**src/rtl/pipe_pkg.sv**
```systemverilog
// Shared definitions for the 16-bit pipeline: default widths and the MEM-stage access state.
package pipe_pkg;

    localparam int DEF_DATA_WIDTH     = 16;
    localparam int DEF_ADDR_WIDTH     = 8;
    localparam int DEF_IMM8_WIDTH     = 8;
    localparam int DEF_REG_WIDTH      = 4;
    localparam int DEF_TIMEOUT_CYCLES = 15;

    typedef enum logic [1:0] {
        IDLE,
        WAIT,
        DONE
    } mem_state_t;

endpackage

```
**src/rtl/dmem_access_fsm.sv**
```systemverilog
// Data-memory req/ack sequencer with read-data capture for accesses that finish under a MEM/WB hold.
// Optional watchdog abort is enabled by defining DMEM_TIMEOUT_EN.
module dmem_access_fsm
    import pipe_pkg::*;
#(
    parameter int DATA_WIDTH     = DEF_DATA_WIDTH,
    parameter int TIMEOUT_CYCLES = DEF_TIMEOUT_CYCLES
) (
    input  logic                  clk,
    input  logic                  rst,
    input  logic                  mem_op,
    input  logic                  ack,
    input  logic                  hold,
    input  logic [DATA_WIDTH-1:0] rdata,
    output logic                  req,
    output logic                  stall,
    output logic                  state_done,
    output logic [DATA_WIDTH-1:0] read_data,
    output logic                  err
);

    mem_state_t            state;
    mem_state_t            state_next;
    logic                  complete;
    logic                  timeout;
    logic [DATA_WIDTH-1:0] cap_data;

`ifdef DMEM_TIMEOUT_EN
    localparam int CNT_WIDTH = $clog2(TIMEOUT_CYCLES + 1);

    logic [CNT_WIDTH-1:0] wait_cnt;
    logic                 err_q;

    assign timeout = (state == WAIT) && (wait_cnt == CNT_WIDTH'(TIMEOUT_CYCLES));
    assign err     = err_q;

    // Counter restarts on every entry to WAIT; the error flag is sticky until reset.
    always_ff @(posedge clk or negedge rst) begin
        if (!rst) begin
            wait_cnt <= '0;
            err_q    <= 1'b0;
        end else begin
            if (state != WAIT) begin
                wait_cnt <= '0;
            end else if (!timeout) begin
                wait_cnt <= wait_cnt + 1'b1;
            end
            if (timeout) begin
                err_q <= 1'b1;
            end
        end
    end
`else
    assign timeout = 1'b0;
    assign err     = 1'b0;
`endif

    always_ff @(posedge clk or negedge rst) begin
        if (!rst) begin
            state    <= IDLE;
            cap_data <= '0;
        end else begin
            state <= state_next;
            if (complete) begin
                cap_data <= timeout ? '0 : rdata;
            end
        end
    end

    // An aborted access completes like an ack but with zero data and no request.
    always_comb begin
        state_next = state;
        req        = 1'b0;
        stall      = 1'b0;
        complete   = 1'b0;
        unique case (state)
            IDLE: begin
                req = mem_op;
                if (mem_op) begin
                    if (ack) begin
                        complete = 1'b1;
                        if (hold) begin
                            state_next = DONE;
                        end
                    end else begin
                        stall      = 1'b1;
                        state_next = WAIT;
                    end
                end
            end
            WAIT: begin
                if (timeout) begin
                    complete   = 1'b1;
                    state_next = hold ? DONE : IDLE;
                end else begin
                    req   = 1'b1;
                    stall = !ack;
                    if (ack) begin
                        complete   = 1'b1;
                        state_next = hold ? DONE : IDLE;
                    end
                end
            end
            DONE: begin
                if (!hold) begin
                    state_next = IDLE;
                end
            end
            default: begin
                state_next = IDLE;
            end
        endcase
    end

    assign state_done = (state == DONE);
    assign read_data  = (state == DONE)         ? cap_data :
                        (complete && !timeout)  ? rdata    : '0;

endmodule

```
**src/rtl/mem_stage.sv**
```systemverilog
// MEM stage: branch resolution, MEM->EX forwarding value, data-memory access and the MEM/WB register.
// Define DMEM_TIMEOUT_EN to enable the data-memory watchdog and dmem_err_o.
module mem_stage
    import pipe_pkg::*;
#(
    parameter int DATA_WIDTH     = DEF_DATA_WIDTH,
    parameter int ADDR_WIDTH     = DEF_ADDR_WIDTH,
    parameter int IMM8_WIDTH     = DEF_IMM8_WIDTH,
    parameter int REG_WIDTH      = DEF_REG_WIDTH,
    parameter int TIMEOUT_CYCLES = DEF_TIMEOUT_CYCLES
) (
    input  logic                  clk,
    input  logic                  rst,
    input  logic [ADDR_WIDTH-1:0] PCM_i,
    input  logic [DATA_WIDTH-1:0] WriteDataM_i,
    input  logic [IMM8_WIDTH-1:0] imm8M_i,
    input  logic [REG_WIDTH-1:0]  WriteRegM_i,
    input  logic [DATA_WIDTH-1:0] alu_outM_i,
    input  logic                  RegWriteM_i,
    input  logic                  BranchM_i,
    input  logic                  MemReadM_i,
    input  logic                  MemWriteM_i,
    input  logic                  MemToRegM_i,
    input  logic                  MovM_i,
    input  logic                  flush_MEM_WB_i,
    input  logic                  stall_MEM_WB_i,
    output logic                  dmem_req_o,
    output logic                  dmem_we_o,
    output logic [ADDR_WIDTH-1:0] dmem_addr_o,
    output logic [DATA_WIDTH-1:0] dmem_wdata_o,
    input  logic                  dmem_ack_i,
    input  logic [DATA_WIDTH-1:0] dmem_rdata_i,
    output logic                  stall_mem_o,
    output logic                  PCSrcM_o,
    output logic [ADDR_WIDTH-1:0] BranchTargetM_o,
    output logic [DATA_WIDTH-1:0] WBResultM_o,
    output logic                  RegWriteW_o,
    output logic                  MemToRegW_o,
    output logic [REG_WIDTH-1:0]  WriteRegW_o,
    output logic [DATA_WIDTH-1:0] alu_outW_o,
    output logic [DATA_WIDTH-1:0] ReadDataW_o,
    output logic                  dmem_err_o
);

    logic                  mem_op;
    logic                  access_done;
    logic [DATA_WIDTH-1:0] read_data;

    assign mem_op          = MemReadM_i | MemWriteM_i;
    assign PCSrcM_o        = BranchM_i & (alu_outM_i == '0);
    assign BranchTargetM_o = PCM_i + ADDR_WIDTH'(imm8M_i);
    assign WBResultM_o     = MovM_i ? {{(DATA_WIDTH-IMM8_WIDTH){1'b0}}, imm8M_i} : alu_outM_i;
    assign dmem_we_o       = MemWriteM_i;
    assign dmem_addr_o     = alu_outM_i[ADDR_WIDTH-1:0];
    assign dmem_wdata_o    = WriteDataM_i;

    dmem_access_fsm #(
        .DATA_WIDTH     (DATA_WIDTH),
        .TIMEOUT_CYCLES (TIMEOUT_CYCLES)
    ) u_access (
        .clk        (clk),
        .rst        (rst),
        .mem_op     (mem_op),
        .ack        (dmem_ack_i),
        .hold       (stall_MEM_WB_i),
        .rdata      (dmem_rdata_i),
        .req        (dmem_req_o),
        .stall      (stall_mem_o),
        .state_done (access_done),
        .read_data  (read_data),
        .err        (dmem_err_o)
    );

    // Hazard-unit hold outranks our own stall so a held instruction is never replaced by a bubble.
    always_ff @(posedge clk or negedge rst) begin
        if (!rst) begin
            RegWriteW_o <= 1'b0;
            MemToRegW_o <= 1'b0;
            WriteRegW_o <= '0;
            alu_outW_o  <= '0;
            ReadDataW_o <= '0;
        end else if (flush_MEM_WB_i) begin
            RegWriteW_o <= 1'b0;
            MemToRegW_o <= 1'b0;
            WriteRegW_o <= '0;
            alu_outW_o  <= '0;
            ReadDataW_o <= '0;
        end else if (stall_MEM_WB_i) begin
            RegWriteW_o <= RegWriteW_o;
            MemToRegW_o <= MemToRegW_o;
            WriteRegW_o <= WriteRegW_o;
            alu_outW_o  <= alu_outW_o;
            ReadDataW_o <= ReadDataW_o;
        end else if (stall_mem_o) begin
            RegWriteW_o <= 1'b0;
            MemToRegW_o <= 1'b0;
            WriteRegW_o <= '0;
            alu_outW_o  <= '0;
            ReadDataW_o <= '0;
        end else begin
            RegWriteW_o <= RegWriteM_i;
            MemToRegW_o <= MemToRegM_i;
            WriteRegW_o <= WriteRegM_i;
            alu_outW_o  <= WBResultM_o;
            ReadDataW_o <= access_done ? read_data : (dmem_ack_i ? read_data : '0);
        end
    end

endmodule

```
**config.mk**
```make
export PLATFORM = ihp-sg13g2
export DESIGN_NAME = mem_stage
export DESIGN_NICKNAME = d
export VERILOG_FILES = /design/src/rtl/pipe_pkg.sv /design/src/rtl/dmem_access_fsm.sv /design/src/rtl/mem_stage.sv
export SDC_FILE = /design/constraint.sdc
export NUM_CORES = 1
export LEC_CHECK = 0
export BUFFER_PORTS_ARGS = -buffer_cell sg13g2_buf_4
export CORE_MARGIN = 24
export CORE_UTILIZATION = 48
export CTS_BUF_LIST = sg13g2_buf_2 sg13g2_buf_4 sg13g2_buf_8
export DETAILED_ROUTE_END_ITERATION = 16
export GPL_ROUTABILITY_DRIVEN = 0
export PLACE_DENSITY = 0.83
export SYNTH_ARGS = -nofsm -noshare
export SYNTH_HDL_FRONTEND = slang
export SYNTH_SLANG_ARGS = --single-unit
```
**constraint.sdc**
```tcl
create_clock -name clk -period 1.3 [get_ports clk]
set_clock_uncertainty 0.2 [all_clocks]
set_input_delay 0.065 -clock clk [delete_from_list [all_inputs] [get_ports clk]]
set_output_delay 0.065 -clock clk [all_outputs]
set_load 0.01 [all_outputs]
```
**ihp-sg13g2_excerpts/config.mk**
```make
# Some lines of ihp-sg13g2/config.mk
# A value set with ?= is a default, which the design's own settings replace.
export DONT_USE_CELLS += \
sg13g2_lgcp_1 \
sg13g2_sighold \
sg13g2_slgcp_1 \
sg13g2_dfrbp_2
export CORE_MARGIN ?= 17.5
export PLACE_DENSITY ?= 0.65
export MIN_ROUTING_LAYER    ?= Metal2
export MAX_ROUTING_LAYER    ?= Metal5
```
**ihp-sg13g2_excerpts/tech.lef**
```lef
# Some lines of ihp-sg13g2/lef/sg13g2_tech.lef
LAYER Metal2
  TYPE ROUTING ;
  DIRECTION VERTICAL ;
  PITCH 0.48 ;
  WIDTH 0.20 ;
END Metal2
LAYER Metal3
  TYPE ROUTING ;
  DIRECTION HORIZONTAL ;
  PITCH 0.42 ;
  WIDTH 0.20 ;
END Metal3
LAYER Metal4
  TYPE ROUTING ;
  DIRECTION VERTICAL ;
  PITCH 0.48 ;
  WIDTH 0.20 ;
END Metal4
LAYER Metal5
  TYPE ROUTING ;
  DIRECTION HORIZONTAL ;
  PITCH 0.42 ;
  WIDTH 0.20 ;
END Metal5
# Some lines of ihp-sg13g2/lef/sg13g2_stdcell.lef
SITE CoreSite
  CLASS CORE ;
  SIZE 0.48 BY 3.78 ;
END CoreSite
```
**ihp-sg13g2_excerpts/setRC.tcl**
```tcl
# Some lines of ihp-sg13g2/setRC.tcl
# Resistance in kohm and capacitance in pF, per um of wire. Final timing uses extracted values instead.
set_layer_rc -layer Metal2 -resistance 2.53519E-03 -capacitance 1.69121E-04
set_layer_rc -layer Metal3 -resistance 1.54329E-03 -capacitance 1.82832E-04
set_layer_rc -layer Metal4 -resistance 6.31424E-04 -capacitance 1.66454E-04
set_layer_rc -layer Metal5 -resistance 6.84051E-04 -capacitance 8.57431E-05
set_wire_rc -signal -resistance 2.07259E-03 -capacitance 1.73072E-04
set_wire_rc -clock -resistance 2.48603E-03 -capacitance 1.44812E-04
```
**ihp-sg13g2_excerpts/cells.lib**
```liberty
/* Excerpt of the cell library that the flow read, with its values unchanged. Cells: for some kinds
   of gate, the type with the most total area after synthesis of run 1. Some cells of the worst
   setup path after synthesis of run 1 are included. Delay tables are given for some arcs of that
   path. Further tables are examples, with their first few index points only. Everything else is
   left out. */
/* ihp-sg13g2/lib/sg13g2_stdcell_typ_1p20V_25C.lib */
library (sg13g2_stdcell_typ_1p20V_25C) {
  delay_model : table_lookup;
  capacitive_load_unit (1,pf);
  leakage_power_unit : "1pW";
  time_unit : "1ns";
  voltage_unit : "1V";
  nom_temperature : 25;
  nom_voltage : 1.2;
  operating_conditions (sg13g2_stdcell_typ_1p20V_25C) {
    process : 1;
    temperature : 25;
    voltage : 1.2;
  }
  lu_table_template (TIMING_DELAY_7x7ds1) {
    variable_1 : input_net_transition;
    variable_2 : total_output_net_capacitance;
  }
  power_lut_template (passive_POWER_7x1ds1) {
    variable_1 : input_transition_time;
  }
  cell (sg13g2_a221oi_1) {
    area : 14.5152;
    cell_leakage_power : 157.856;
    pin (Y) {
      direction : "output";
      function : "!((A1*A2)+(B1*B2)+C1)";
      max_capacitance : 0.3;
    }
    pin (A1) {
      direction : "input";
      capacitance : 0.00296655;
    }
    pin (A2) {
      direction : "input";
      capacitance : 0.00300247;
    }
    pin (B1) {
      direction : "input";
      capacitance : 0.00292453;
    }
    pin (B2) {
      direction : "input";
      capacitance : 0.00302059;
    }
    pin (C1) {
      direction : "input";
      capacitance : 0.0028559;
    }
  }
  cell (sg13g2_buf_1) {
    area : 7.2576;
    cell_leakage_power : 110.317;
    pin (X) {
      direction : "output";
      function : "A";
      max_capacitance : 0.3;
    }
    pin (A) {
      direction : "input";
      capacitance : 0.00226339;
    }
  }
  cell (sg13g2_buf_2) {
    area : 9.072;
    pin (X) {
      direction : "output";
      function : "A";
      max_capacitance : 0.6;
      timing () {
        related_pin : "A";
        timing_sense : positive_unate;
        timing_type : combinational;
        cell_rise (TIMING_DELAY_7x7ds1) {
          index_1 ("0.0186, 0.0966, 0.174, 0.3294, 0.6408, 1.263, 2.5074");
          index_2 ("0.001, 0.0468, 0.078, 0.1296, 0.216, 0.36, 0.6");
          values ( \
            "0.0560683, 0.126202, 0.169967, 0.241918, 0.362315, 0.562233, 0.895548", \
            "0.0935084, 0.164723, 0.20844, 0.280341, 0.400506, 0.601202, 0.934418", \
            "0.117733, 0.190429, 0.234213, 0.306203, 0.42641, 0.626761, 0.960431", \
            "0.152792, 0.229717, 0.272788, 0.344359, 0.46425, 0.664215, 0.997503", \
            "0.200937, 0.287749, 0.330368, 0.401223, 0.520785, 0.719891, 1.05289", \
            "0.26609, 0.368462, 0.411913, 0.48229, 0.601108, 0.800279, 1.13212", \
            "0.354724, 0.48041, 0.528316, 0.600564, 0.719995, 0.917843, 1.24889" \
          );
        }
      }
    }
    pin (A) {
      direction : "input";
      capacitance : 0.00261926;
    }
  }
  cell (sg13g2_dfrbpq_1) {
    area : 48.9888;
    cell_leakage_power : 510.516;
    pin (Q) {
      direction : "output";
      function : "IQ";
      max_capacitance : 0.3;
      timing () {
        related_pin : "CLK";
        timing_sense : non_unate;
        timing_type : rising_edge;
        cell_rise (TIMING_DELAY_7x7ds1) {
          index_1 ("0.0186, 0.0966, 0.174, 0.3294, 0.6408, 1.263, 2.5074");
          index_2 ("0.001, 0.0234, 0.039, 0.0648, 0.108, 0.18, 0.3");
          values ( \
            "0.156312, 0.221556, 0.264872, 0.336742, 0.456284, 0.655461, 0.98727", \
            "0.193883, 0.259702, 0.303134, 0.374646, 0.494267, 0.693571, 1.02603", \
            "0.219552, 0.28525, 0.328671, 0.400172, 0.519756, 0.718981, 1.05283", \
            "0.258003, 0.323679, 0.367198, 0.438686, 0.558207, 0.75734, 1.0894", \
            "0.313349, 0.378983, 0.422406, 0.494019, 0.613563, 0.812697, 1.14462", \
            "0.389671, 0.455303, 0.498808, 0.570266, 0.689911, 0.889149, 1.22102", \
            "0.492522, 0.55849, 0.601935, 0.673454, 0.793027, 0.992345, 1.32417" \
          );
        }
      }
    }
    pin (CLK) {
      direction : "input";
      capacitance : 0.00276968;
      internal_power () {
        rise_power (passive_POWER_7x1ds1) {
          index_1 ("0.0186, 0.0966, 0.174");
          values ( \
            "0.0110468, 0.0106605, 0.0106869" \
          );
        }
      }
    }
    pin (D) {
      direction : "input";
      capacitance : 0.00141962;
    }
    pin (RESET_B) {
      direction : "input";
      capacitance : 0.00508666;
    }
    ff (IQ,IQN) {
      clear : "RESET_B'";
      clocked_on : "CLK";
      next_state : "D";
    }
  }
  cell (sg13g2_mux2_1) {
    area : 18.144;
    cell_leakage_power : 246.339;
    pin (X) {
      direction : "output";
      function : "(!S*A0)+(S*A1)";
      max_capacitance : 0.3;
    }
    pin (A0) {
      direction : "input";
      capacitance : 0.00278055;
    }
    pin (A1) {
      direction : "input";
      capacitance : 0.00288461;
    }
    pin (S) {
      direction : "input";
      capacitance : 0.00505031;
    }
  }
  cell (sg13g2_nor2b_1) {
    area : 9.072;
    cell_leakage_power : 130.258;
    pin (Y) {
      direction : "output";
      function : "!(A+!B_N)";
      max_capacitance : 0.3;
    }
    pin (A) {
      direction : "input";
      capacitance : 0.00292348;
    }
    pin (B_N) {
      direction : "input";
      capacitance : 0.00226593;
    }
  }
}
```
Yosys cells after proc, flatten, opt, wreduce, memory -nomap -nowiden
Cells that the tools add are included.
- flip-flop bits (word level): 56
- bits of input ports: 79
- output and inout port bits: 91
- word-level logic and storage cells: 55
- add/subtract/negate cells: 1
- eq/ne operators: 7
- multiplexer cells: 34
- bitwise gates (word level): 2
- reductions and logical operators: 4
- operator list (operator ; number):
    16-bit 2-to-1 mux ; 11
    16-bit logical NOT ; 1
    2-bit 2-to-1 mux ; 6
    4-bit 2-to-1 mux ; 3
    1-bit 2-to-1 mux ; 10
    8-bit adder ; 1
    2-bit != test (second input constant) ; 3
    1-bit one-hot mux with 2 select lines ; 3
    2-bit one-hot mux with 3 select lines ; 1
    4-bit AND reduction ; 1
    3-bit != test (second input constant) ; 1
    2-bit by 1-bit == test with 1-bit output (second input constant) ; 1
    2-bit == test (second input constant) ; 1
    2-bit logical NOT ; 1
    2-bit by 1-bit != test with 1-bit output (second input constant) ; 1
    1-bit AND ; 1
    1-bit logical NOT ; 1
    1-bit bitwise OR ; 1

Longest topological paths before layout
Gate-level depths: netlist of run 1.
- depth after elaboration: 10
- gate-level depth with buffers: 7
- gate-level depth less buffers: 5

Modules after synthesis
Synthesis of run 1 repeated with hierarchy kept, for this count alone.
- cells, all modules: 321
- area total of the unflattened synthesis: 5285.6 um^2
- modules (own cells, without submodules) (module ; times used ; cells each ; area an instance (um^2) ; sequential area each (um^2)):
    mem_stage ; 1 ; 221 ; 3567.4 ; 1861.6
    dmem_access_fsm ; 1 ; 100 ; 1718.2 ; 881.8

Least setup slack after synthesis of run 1
Ideal clock, no wire load.
- path type: register -> register
- start point: register u_access.state[0]
- end point: register u_access.cap_data[0]
- setup time: 0.122 ns
- data arrival time: 0.849 ns
- required time: 0.978 ns
- slack: 0.129 ns
- stages on the path, launching flop included: 7
- period minus slack after synthesis: 1.171 ns
- path through: dfrbpq_1 nor3_2 nor2_1 and2_1 buf_2 buf_2 mux2_1
- longest elaborated chain between the ends: 2
- elaborated cells on any way between the ends: 3
- classes of those cells: eq/ne: 1; mux: 1; reduce/logical: 1
- RTL lines (element ; line ; text):
    start: declaration ; dmem_access_fsm.sv:22 ; mem_state_t state;
    start signal: assignment ; dmem_access_fsm.sv:63 ; state <= state_next;
    2-bit by 1-bit == test with 1-bit output or 2-bit logical NOT (tied branches) ; dmem_access_fsm.sv:76 ; unique case (state)
    1-bit one-hot mux with 2 select lines * ; dmem_access_fsm.sv:76 ;
    end signal: assignment ; dmem_access_fsm.sv:65 ; cap_data <= timeout ? '0 : rdata;
    end: declaration ; dmem_access_fsm.sv:26 ; logic [DATA_WIDTH-1:0] cap_data;
Mark *: on every way between the ends. The rest lies on a longest branch, timed or not.
A chain may end at the register's enable or synchronous reset.

Final worst setup path of run 1
- start point: register u_access.state[0]
- end point: register ReadDataW_o[5]
- longest elaborated chain between the ends: 9
- elaborated cells on any way between the ends: 12
- classes of those cells: eq/ne: 2; mux: 9; reduce/logical: 1
- RTL lines (element ; line ; text):
    2-bit by 1-bit == test with 1-bit output or 2-bit logical NOT (tied branches) ; dmem_access_fsm.sv:76 ;
    1-bit one-hot mux with 2 select lines ; dmem_access_fsm.sv:76 ;
    16-bit 2-to-1 mux ; dmem_access_fsm.sv:117 ; (complete && !timeout) ? rdata : '0;
    16-bit 2-to-1 mux ; dmem_access_fsm.sv:116 ; assign read_data = (state == DONE) ? cap_data :
    16-bit 2-to-1 mux (2 in a row) ; mem_stage.sv:105 ; ReadDataW_o <= access_done ? read_data : (dmem_ack_i ? read_data : '0);
    16-bit 2-to-1 mux * ; mem_stage.sv:94 ; end else if (stall_mem_o) begin
    16-bit 2-to-1 mux * ; mem_stage.sv:88 ; end else if (stall_MEM_WB_i) begin
    16-bit 2-to-1 mux * ; mem_stage.sv:82 ; end else if (flush_MEM_WB_i) begin
    end signal: assignment ; mem_stage.sv:93 ; ReadDataW_o <= ReadDataW_o;
    end signal: assignment ; mem_stage.sv:105 ;
    end: declaration ; mem_stage.sv:41 ; output logic [DATA_WIDTH-1:0] ReadDataW_o,
Mark *: on every way between the ends. The rest lies on a longest branch, timed or not. The select of a mux whose other input is x is not followed.

Cells and area after synthesis of run 1, for the excerpt's cell types
- instances and area (cell ; number ; area of all instances (um^2)):
    dfrbpq_1 ; 56 ; 2743.4
    mux2_1 ; 24 ; 435.5
    buf_1 ; 36 ; 261.3
    nor2b_1 ; 26 ; 235.9
    a221oi_1 ; 16 ; 232.2
    buf_2 ; 5 ; 45.4
    types not in the excerpt (20) ; 141 ; 1365.6
    total ; 304 ; 5319.1

Cell delays on the worst setup path before layout of run 1
Ideal clock, no wire load.
- path type: register -> register
- launch clock arrival: 0.0000 ns
- arc by arc (cell ; pins ; edges ; slew at the input (ns) ; fanout ; output load (pF) ; cell delay (ns)):
    dfrbpq_1 ; CLK to Q ; rise to rise ; 0.0000 ; 2 ; 0.0087 ; 0.1697
    nor3_2 ; A to Y ; rise to fall ; 0.0467 ; 3 ; 0.0085 ; 0.0472
    nor2_1 ; B to Y ; fall to rise ; 0.0340 ; 2 ; 0.0126 ; 0.1097
    and2_1 ; B to X ; rise to rise ; 0.1222 ; 1 ; 0.0027 ; 0.1139
    buf_2 ; A to X ; rise to rise ; 0.0276 ; 6 ; 0.0183 ; 0.0870
    buf_2 ; A to X ; rise to rise ; 0.0489 ; 10 ; 0.0493 ; 0.1447
    mux2_1 ; S to X ; rise to fall ; 0.1094 ; 1 ; 0.0014 ; 0.1768
- data arrival time: 0.8490 ns
- required time: 0.9784 ns
- slack: 0.1293 ns

==> results.json, run 1 <==
{
  "status": "complete, no violations",
  "synth_seq_cells": 56,
  "fin_cells": 511,
  "max_freq_mhz": 777,
  "grt_pass1_vias": 3221,
  "num_vias": 3097,
  "required_ns": 1.22,
  "grt.overflow.total": 0,
  "worstMarginPinSlew_ns": 0.320,
  "r2r-start": "u_access.state[0]",
  "synth_area_leader_cell": "dfrbpq_1",
  "endpoint_kind": "register",
  "yosysMostFrequentCell": "dfrbpq_1",
  "rsz0062_at_grt": "true",
  "drtIter0Drc": 258,
  "grt_max_degree": 9,
  "synth_flop_cell": "dfrbpq_1",
  "totalWireLength_um": 16500,
  "clkSinkCount": 56,
  "startpoint_type": "register",
  "hpwl_um": 11900,
  "holdCritStartpoint": "imm8M_i[0]",
  "syn_area_per_cell_um2": 17.5,
  "cts_inserted_buffers": 9,
  "synth_nets": 383,
  "drv_cap": 0,
  "ys_warn_count": 1,
  "clockRootBuffer": "buf_4",
  "power_density_mw_per_mm2": 476,
  "vdd_drop_max_mv": 4.21,
  "start_util_pct": 49.6,
  "clk_latency_ns": 0.24,
  "fp-row-count": 27,
  "nets": 592,
  "wl_per_cell_um": 32.3,
  "final_util_pct": 79.9,
  "worstHoldPathCells": 4,
  "area_delta_synth_final_pct": 61.1,
  "cts_tree": "built",
  "drcViolationCount": 0,
  "dr.pass1.iters": 4,
  "setup_viol": 0,
  "cts_max_path_buffers": 2,
  "dieArea_mm2": 0.0235,
  "crit_type": "reg2reg",
  "fin_crit_sh_pct": 99.1,
  "power_leakage_nw": 226,
  "netlist.area_leader.share_pct": 51.6,
  "placeableCoreArea_mm2": 0.0107,
  "grt_antenna_before_repair": 0,
  "die_w_um": 153,
  "synth_common_cells": "dfrbpq_1, buf_1, nor2b_1",
  "ios": 170,
  "rrSetupSlack_ns": 0.01,
  "crit_path_max_fanout": 7,
  "clk_pin_slew_ns": 0.05,
  "whs_endpoint": "alu_outW_o[0]",
  "synthTopCellsByArea": "dfrbpq_1, mux2_1, buf_1",
  "post-place-cells": 434,
  "cp.arrival_ns": 1.21,
  "vias_per_cell": 6.06,
  "die_h_um": 153,
  "relSlewSlack_pct": 87.2,
  "worstHoldPathType": "in2reg",
  "cts_htree_levels": 3,
  "synthCells": 304,
  "slew_viol_final": 0,
  "grt_usage_pct": 9.35,
  "antenna_left": 0,
  "tap_cells": 0,
  "worstRegToRegCells": 6,
  "final.setup.tns_ns": 0,
  "reg2reg_to": "ReadDataW_o[5]",
  "portBuffers": 136,
  "seq_area_frac_synth_pct": 51.6,
  "drv_fanout": 0,
  "grt_pass1_wl_um": 24300,
  "period_needed_ns": 1.29,
  "hold_viol": 0,
  "drive_gt1_share_pct": 32.3,
  "synth.cell_area_mm2": 0.00532,
  "antennaDiodeCount": 0,
  "synth_cell_types": 26
}
per-stage QoR:
stage / setup slack (ns) / hold WS (ns) / cell area (µm²) / total power, W
detailed placement: -0.0340 / -0.0700 / 7260 / 0.00333
global placement: 0.0749 / -0.0700 / 7250 / 0.00330
floorplan: 0.129 / -0.0769 / 5320 / 0.00291
finish: 0.0122 / 0.0103 / 8570 / 0.00408
global route: -0.0533 / 0.0158 / 8570 / 0.00422
CTS: 0.0127 / 0.00303 / 8470 / 0.00406
worst max path at each step:
stage / from / to / slack (ns) / depth (start not counted)
after floorplan: u_access.state[0] / u_access.cap_data[0] / 0.13 / 6
after global routing: u_access.state[0] / ReadDataW_o[13] / -0.05 / 6
after global placement: u_access.state[0] / ReadDataW_o[4] / 0.07 / 6
final: u_access.state[0] / ReadDataW_o[5] / 0.01 / 6
after CTS: stall_MEM_WB_i / WriteRegW_o[0] / 0.01 / 6
after detailed placement: u_access.state[0] / ReadDataW_o[15] / -0.03 / 6
sequential cells by signal (all words and copies together), names as in the netlist:
name,count
ReadDataW_o,16
alu_outW_o,16
u_access.cap_data,16
WriteRegW_o,4
u_access.state,2
MemToRegW_o,1
RegWriteW_o,1
worst max-delay path, stage by stage (launching register included):
cell,delay (ns)
dfrbpq_1,0.21
nor3_2,0.13
nor2_1,0.10
and2_2,0.16
buf_8,0.11
a221oi_1,0.18
nor3_1,0.08
kinds of logic (layout without fill, tap and decap cells):
kind of cell,Yosys count,count (layout),share of synthesized area (%)
and+or+nand+nor,96,96,16.5
buffers and inverters,61,268,7.98
DFF,56,56,51.6
AOI/OAI and AO/OA,53,53,12.0
muxes,24,24,8.19
xor gates and xnor gates,13,13,3.55
other,1,1,0.136
repair_timing:
| action | CTS | global route |
|---|---|---|
| resized for setup | 3 | 14 |
| setup buffers | 0 | 2 |
| hold endpoints to repair | 78 | 0 |
| hold buffers | 66 | 0 |
| setup endpoints to repair | 7 | 32 |
| gates cloned | 0 | 0 |
| pin swaps | 0 | 10 |
area by class of cell:
cell class | count | area, µm²
flip-flops and latches | 56 | 2740
tie cells | 1 | 7.26
clock buffers | 9 | 131
fillers | 418 | 2160
inverters | 19 | 103
multi-input cells | 186 | 2180
repair buffers | 240 | 3410
where the power goes:
part	switching, W	total (W)	internal, W
clock network	0.000350	0.000605	0.000256
logic	0.000367	0.000907	0.000539
registers	0.0000587	0.00257	0.00251
placed cells by master, fill, tap and decap left out, types with 4 or more instances in the layout:
| cell | Yosys | layout |
|---|---|---|
| a21o_1 | 11 | 11 |
| a221oi_1 | 16 | 16 |
| a22oi_1 | 18 | 18 |
| and2_1 | 10 | 9 |
| buf_1 | 36 | 28 |
| buf_2 | 5 | 5 |
| buf_4 | 1 | 146 |
| buf_8 | 0 | 4 |
| dfrbpq_1 | 56 | 56 |
| dlygate4sd3_1 | 0 | 66 |
| inv_1 | 19 | 19 |
| mux2_1 | 24 | 24 |
| nand2_1 | 9 | 9 |
| nand3_1 | 4 | 4 |
| nor2_1 | 11 | 11 |
| nor2b_1 | 26 | 24 |
| nor3_1 | 19 | 18 |
| nor3_2 | 3 | 4 |
| nor4_1 | 10 | 9 |
| o21ai_1 | 5 | 5 |
| xnor2_1 | 10 | 10 |
per-layer routing:
| metal | vias to the layer above | wire (µm) | share of wire (%) | GRT usage (%) |
|---|---|---|---|---|
| Metal1 | 1507 | - | - | - |
| Metal2 | 1482 | 8800 | 53 | 24.0 |
| Metal3 | 106 | 7280 | 44 | 14.5 |
| Metal4 | 2 | 415 | 2.5 | 0.0384 |
| Metal5 | - | 4 | 0.024 | 0 |
No activity file was read; power rests on OpenSTA's default activity.
==> inputs of run 2 (changes only) <==
- CORE_UTILIZATION: 48 -> 43
- PLACE_DENSITY: 0.83 -> 0.79
- clock period: 1.3 -> 1.05 ns (I/O delays scaled with it)
==> run 2 against run 1 <==
The run now ends with hold timing, setup timing unresolved. Count of clock-buffer cells in the layout is the same. Utilization grew 0.91 points. Clock power grew 24%. Global-route usage shrank 0.67 points. First-iteration DRC count grew 17%. Die area grew 7.9%. Hold slack lost 0.027 ns. Sequential share of layout area shrank 3.0 points. Non-clock buffer count grew 46. Cell area grew 11%. Critical path type unchanged. Maximum frequency grew 3.9%.
==> results.json, run 2 (synthesized netlist as in run 1, its figures left out) <==
{
  "final_area_mm2": 0.00948,
  "drv_fanout": 0,
  "tap_cells": 0,
  "cts_htree_levels": 3,
  "reg.largest.list": "ReadDataW_o: 16 flops, alu_outW_o: 16 flops, u_access.cap_data: 16 flops",
  "grt_max_degree": 9,
  "hpwl_um": 12200,
  "cts_max_path_buffers": 2,
  "crit_type": "reg2reg",
  "slew_viol_final": 0,
  "setup_viol": 62,
  "dr.pass1.iters": 4,
  "grt_pass1_wl_um": 25100,
  "final_common_cell": "buf_4",
  "drtIter0Drc": 301,
  "final.setup.tns_ns": -8.57,
  "dieArea_mm2": 0.0254,
  "period_needed_ns": 1.24,
  "clockRootBuffer": "buf_4",
  "placeableCoreArea_mm2": 0.0117,
  "die_h_um": 159,
  "rsz0062_at_grt": "true",
  "crit_path_max_fanout": 6,
  "dpl_cell_area_mm2": 0.00764,
  "startpoint_type": "register",
  "vdd_drop_max_mv": 7.79,
  "cts_inserted_buffers": 9,
  "grt.overflow.total": 0,
  "fp-row-count": 28,
  "top_layer": "Metal5",
  "endpoint_kind": "register",
  "wl_metal3_um": 6450,
  "power_w": 0.00526,
  "metal2Wirelength_um": 10600,
  "num_vias": 3276,
  "nets": 638,
  "power_density_mw_per_mm2": 555,
  "start_util_pct": 45.3,
  "violations": "hold timing, setup timing",
  "antenna_left": 0,
  "max_freq_mhz": 807,
  "drv_cap": 0,
  "worstMarginPinSlew_ns": 0.318,
  "wl_per_cell_um": 32.2,
  "final_cell_mix": "buf_4, dlygate4sd3_1, buf_1",
  "wl_metal4_um": 849,
  "vias_per_cell": 5.88,
  "hold_viol": 1,
  "totalWireLength_um": 17900,
  "portBuffers": 136,
  "grt_antenna_before_repair": 0,
  "relSlewSlack_pct": 87.3,
  "clk_latency_ns": 0.22,
  "grt_usage_pct": 8.68,
  "required_ns": 0.95,
  "whs_ns": -0.0162,
  "cp.arrival_ns": 1.14,
  "grt_pass1_vias": 3317,
  "drive_gt1_share_pct": 36.1,
  "worstHoldPathType": "in2reg",
  "fin_crit_sh_pct": 118,
  "ios": 170,
  "antennaDiodeCount": 0,
  "status": "finished, violations left",
  "setup_ws_ns": -0.189,
  "drcViolationCount": 0,
  "clk_pin_slew_ns": 0.05,
  "cts_tree": "built",
  "clkSinkCount": 56,
  "power_leakage_nw": 255,
  "area_delta_synth_final_pct": 78.2,
  "die_w_um": 159
}
[run 2: area by class of cell]
cell class	instances	area [µm²]
timing repair buffer	286	4210
sequential	56	2750
multi-input combinational	186	2280
fill	424	2250
clock buffer	9	131
inverter	19	103
tie	1	7.26
[run 2: repair_timing]
| item | CTS | global route |
|---|---|---|
| hold buffers | 62 | 3 |
| gates resized for setup | 28 | 25 |
| setup buffers | 10 | 12 |
| hold endpoints to repair | 88 | 14 |
| setup endpoints to repair | 58 | 64 |
| pin swaps | 21 | 32 |
[run 2: path summary, 6_finish.rpt]
check                                  startpoint                end  slack (ns)  depth (start not counted)
worst max-delay path            u_access.state[0]    ReadDataW_o[15]       -0.19                          7
worst min register to register     ReadDataW_o[9]     ReadDataW_o[9]        0.12                          2
worst max register to register  u_access.state[0]    ReadDataW_o[15]       -0.19                          7
worst min-delay path                   MemReadM_i  u_access.state[0]       -0.02                          4
max in group asynchronous                     rst      alu_outW_o[1]        0.14                          3
min in group asynchronous                     rst     ReadDataW_o[4]        0.30                          3
[run 2: layer usage]
| layer | global-route usage (%) | vias up |
|---|---|---|
| Metal5 | 0 | - |
| Metal4 | 0 | 4 |
| Metal3 | 11.7 | 107 |
| Metal2 | 24.5 | 1558 |
| Metal1 | - | 1607 |
[run 2: worst max-delay path, stage by stage, from the launching register on]
cell,delay (ns)
dfrbpq_2,0.19
nor3_2,0.13
nor2_2,0.07
and2_2,0.11
buf_8,0.09
buf_16,0.07
a221oi_1,0.18
nor3_1,0.08
[run 2: through the flow]
stage | instances | setup WS, ns | hold WS (ns) | utilization [%]
final | 557 | -0.189 | -0.0162 | 80.8
after global routing | 557 | -0.252 | -0.0332 | 80.8
after CTS | 545 | -0.163 | -0.198 | 77.7
after detailed placement | 464 | -0.153 | -0.0950 | 65.1
after global placement | 464 | -0.0913 | -0.0950 | 65.1
after floorplan | 304 | -0.0960 | -0.0894 | -
[run 2: report_power, final]
| part | switching (W) | internal, W |
|---|---|---|
| Sequential | 0.0000733 | 0.00311 |
| Combinational | 0.000511 | 0.000820 |
| Clock | 0.000435 | 0.000317 |
| Total | 0.00102 | 0.00424 |
==> inputs of run 3 (changes only) <==
- CORE_ASPECT_RATIO: default -> 1.4
==> run 3 against run 2 <==
The flow finishes with violations (setup timing). Critical endpoint is now alu_outW_o[15]. Critical path depth shrank 2. Global-route usage grew 0.62 points. Routed wire length grew 0.38%. Count of clock-buffer cells in the layout is the same. Clock power shrank 0.5%. Register-to-register slack gained 0.04 ns. Sequential share of layout area grew 0.62 points. Die area grew 0.59%. Utilization shrank 3.7 points. Sequential power is essentially flat. Largest power group unchanged. Power shrank 1.4%. Highest routed layer is now Metal4. Cell area shrank 2.2%.
==> results.json, run 3 (synthesized netlist as in run 1, its figures left out) <==
{
  "startpoint": "u_access.state[0]",
  "post-place-cells": 469,
  "cts_htree_levels": 3,
  "placeableCoreArea_mm2": 0.0120,
  "worstHoldPathType": "in2reg",
  "holdCritStartpoint": "stall_MEM_WB_i",
  "grt_antenna_before_repair": 0,
  "final_common_cell": "buf_4",
  "grt_max_degree": 9,
  "switching_power_w": 0.000999,
  "vias_per_cell": 5.79,
  "vdd_drop_max_mv": 6.56,
  "nFillCells": 452,
  "startpoint_type": "register",
  "rsz0062_at_grt": "true",
  "area_delta_synth_final_pct": 74.4,
  "whs_ns": 0.000780,
  "reg.largest.list": "ReadDataW_o: 16 flops, alu_outW_o: 16 flops, u_access.cap_data: 16 flops",
  "crit_path_max_fanout": 8,
  "path_buf_inv": 0,
  "drtIter0Drc": 248,
  "dieArea_mm2": 0.0255,
  "wl_per_cell_um": 32.7,
  "crit_family": "simple AND/OR/NAND/NOR gates",
  "relSlewSlack_pct": 88.8,
  "fin_cells": 551,
  "num_vias": 3191,
  "tap_cells": 0,
  "p_int_w": 0.00419,
  "clk_latency_ns": 0.23,
  "clkSinkCount": 56,
  "period_needed_ns": 1.20,
  "r2r-start": "u_access.state[0]",
  "clk_pin_slew_ns": 0.05,
  "critPathMaxStageDelay_ns": 0.23,
  "start_util_pct": 44.2,
  "required_ns": 0.96,
  "antennaDiodeCount": 0,
  "grt_usage_pct": 9.30,
  "cts_inserted_buffers": 9,
  "drv_cap": 0,
  "grt_pass1_wl_um": 25200,
  "fin_crit_sh_pct": 114,
  "pwr-share-comb_pct": 24.3,
  "crit_type": "reg2reg",
  "power_density_mw_per_mm2": 559,
  "crit_chain": "nor3_2, nor3_2, nor3_2, nor2b_2, a21o_1",
  "setup_viol": 60,
  "clockRootBuffer": "buf_4",
  "worst_path_most_repeated_cell": "nor3_2",
  "nets": 632,
  "drive_gt1_share_pct": 36.5,
  "drcViolationCount": 0,
  "ios": 170,
  "final_util_pct": 77.1,
  "final_area_mm2": 0.00928,
  "power_leakage_nw": 283,
  "hold_buffers": 59,
  "clockPowerShare_pct": 14.4,
  "ff_latch_area_mm2": 0.00275,
  "worstMarginPinSlew_ns": 0.281,
  "die_h_um": 180,
  "grt_pass1_vias": 3248,
  "dr.pass1.iters": 4,
  "seq_power_share_pct": 61.2,
  "drv_fanout": 0,
  "final_cell_mix": "buf_4, dlygate4sd3_1, buf_1",
  "switching_share_pct": 19.2,
  "power_w": 0.00519,
  "totalWireLength_um": 18000,
  "cts_tree": "built",
  "setup_ws_ns": -0.148,
  "fp-row-count": 34,
  "hpwl_um": 12100,
  "cts_max_path_buffers": 2,
  "slew_viol_final": 0,
  "antenna_left": 0,
  "grt.overflow.total": 0,
  "multi_input_area_mm2": 0.00230,
  "hold_viol": 0,
  "max_freq_mhz": 835,
  "cp.arrival_ns": 1.11,
  "cp_slowest_cell": "nor2b_2",
  "portBuffers": 136,
  "violations": "setup timing",
  "dpl_cell_area_mm2": 0.00762,
  "endpoint_kind": "register",
  "status": "finished, violations left",
  "die_w_um": 142
}
[run 3: cell count changes in the layout (fill, tap and decap cells not counted), moves of 2 or more]
cell           delta
a21oi_1           +2
a21oi_2           -2
buf_16            -4
dlygate4sd3_1     -5
nor2b_1           -5
nor2b_2           +5
[run 3: power groups by stage]
stage	sequential, W	combinational (W)	clock (W)
final	0.00318	0.00126	0.000748
after global routing	0.00319	0.00135	0.000842
after CTS	0.00317	0.00121	0.000778
after detailed placement	0.00321	0.000964	0
after global placement	0.00321	0.000946	0
after floorplan	0.00321	0.000424	0
[run 3: stage by stage]
step | setup TNS (ns) | setup slack, ns
floorplan | -1.87 | -0.0960
global placement | -5.05 | -0.165
detailed placement | -6.54 | -0.176
CTS | -6.16 | -0.162
global route | -8.77 | -0.201
finish | -5.43 | -0.148
[run 3: what timing repair did]
action | 4_1_cts | 5_1_grt
gates resized for setup | 37 | 21
setup buffers | 14 | 8
endpoints found under the hold margin | 87 | 1
endpoints found under the setup margin | 62 | 68
pin swaps | 25 | 22
cloned | 0 | 0
[run 3: worst paths after layout]
| check | end | slack, ns | cells past startpoint |
|---|---|---|---|
| setup / recovery | alu_outW_o[15] | -0.15 | 5 |
| hold / removal | alu_outW_o[7] | 0.0008 | 5 |
| setup reg to reg | alu_outW_o[15] | -0.15 | 5 |
| hold reg to reg | ReadDataW_o[7] | 0.11 | 2 |
| max in group asynchronous | alu_outW_o[2] | 0.10 | 4 |
| min in group asynchronous | ReadDataW_o[13] | 0.30 | 3 |
[run 3: layer usage]
layer	track usage (%)	wire (µm)	vias to the layer above
Metal1	-	-	1587
Metal4	0.686	951	0
Metal5	0	0	-
Metal2	25.7	10000	1491
Metal3	12.5	7050	113
[run 3: area by class of cell]
class | instances | area share, %
multi-input cells | 186 | 24.7
flip-flops and latches | 56 | 29.6
tie cells | 1 | 0.0782
inverters | 19 | 1.11
clock buffers | 9 | 1.41
repair buffers | 280 | 43.1
[run 3: worst register-to-register path, stage by stage, from the launching register on]
cell and delay, ns:
dfrbpq_2 0.20, nor3_2 0.13, nor3_2 0.07, nor3_2 0.10, nor2b_2 0.23, a21o_1 0.16
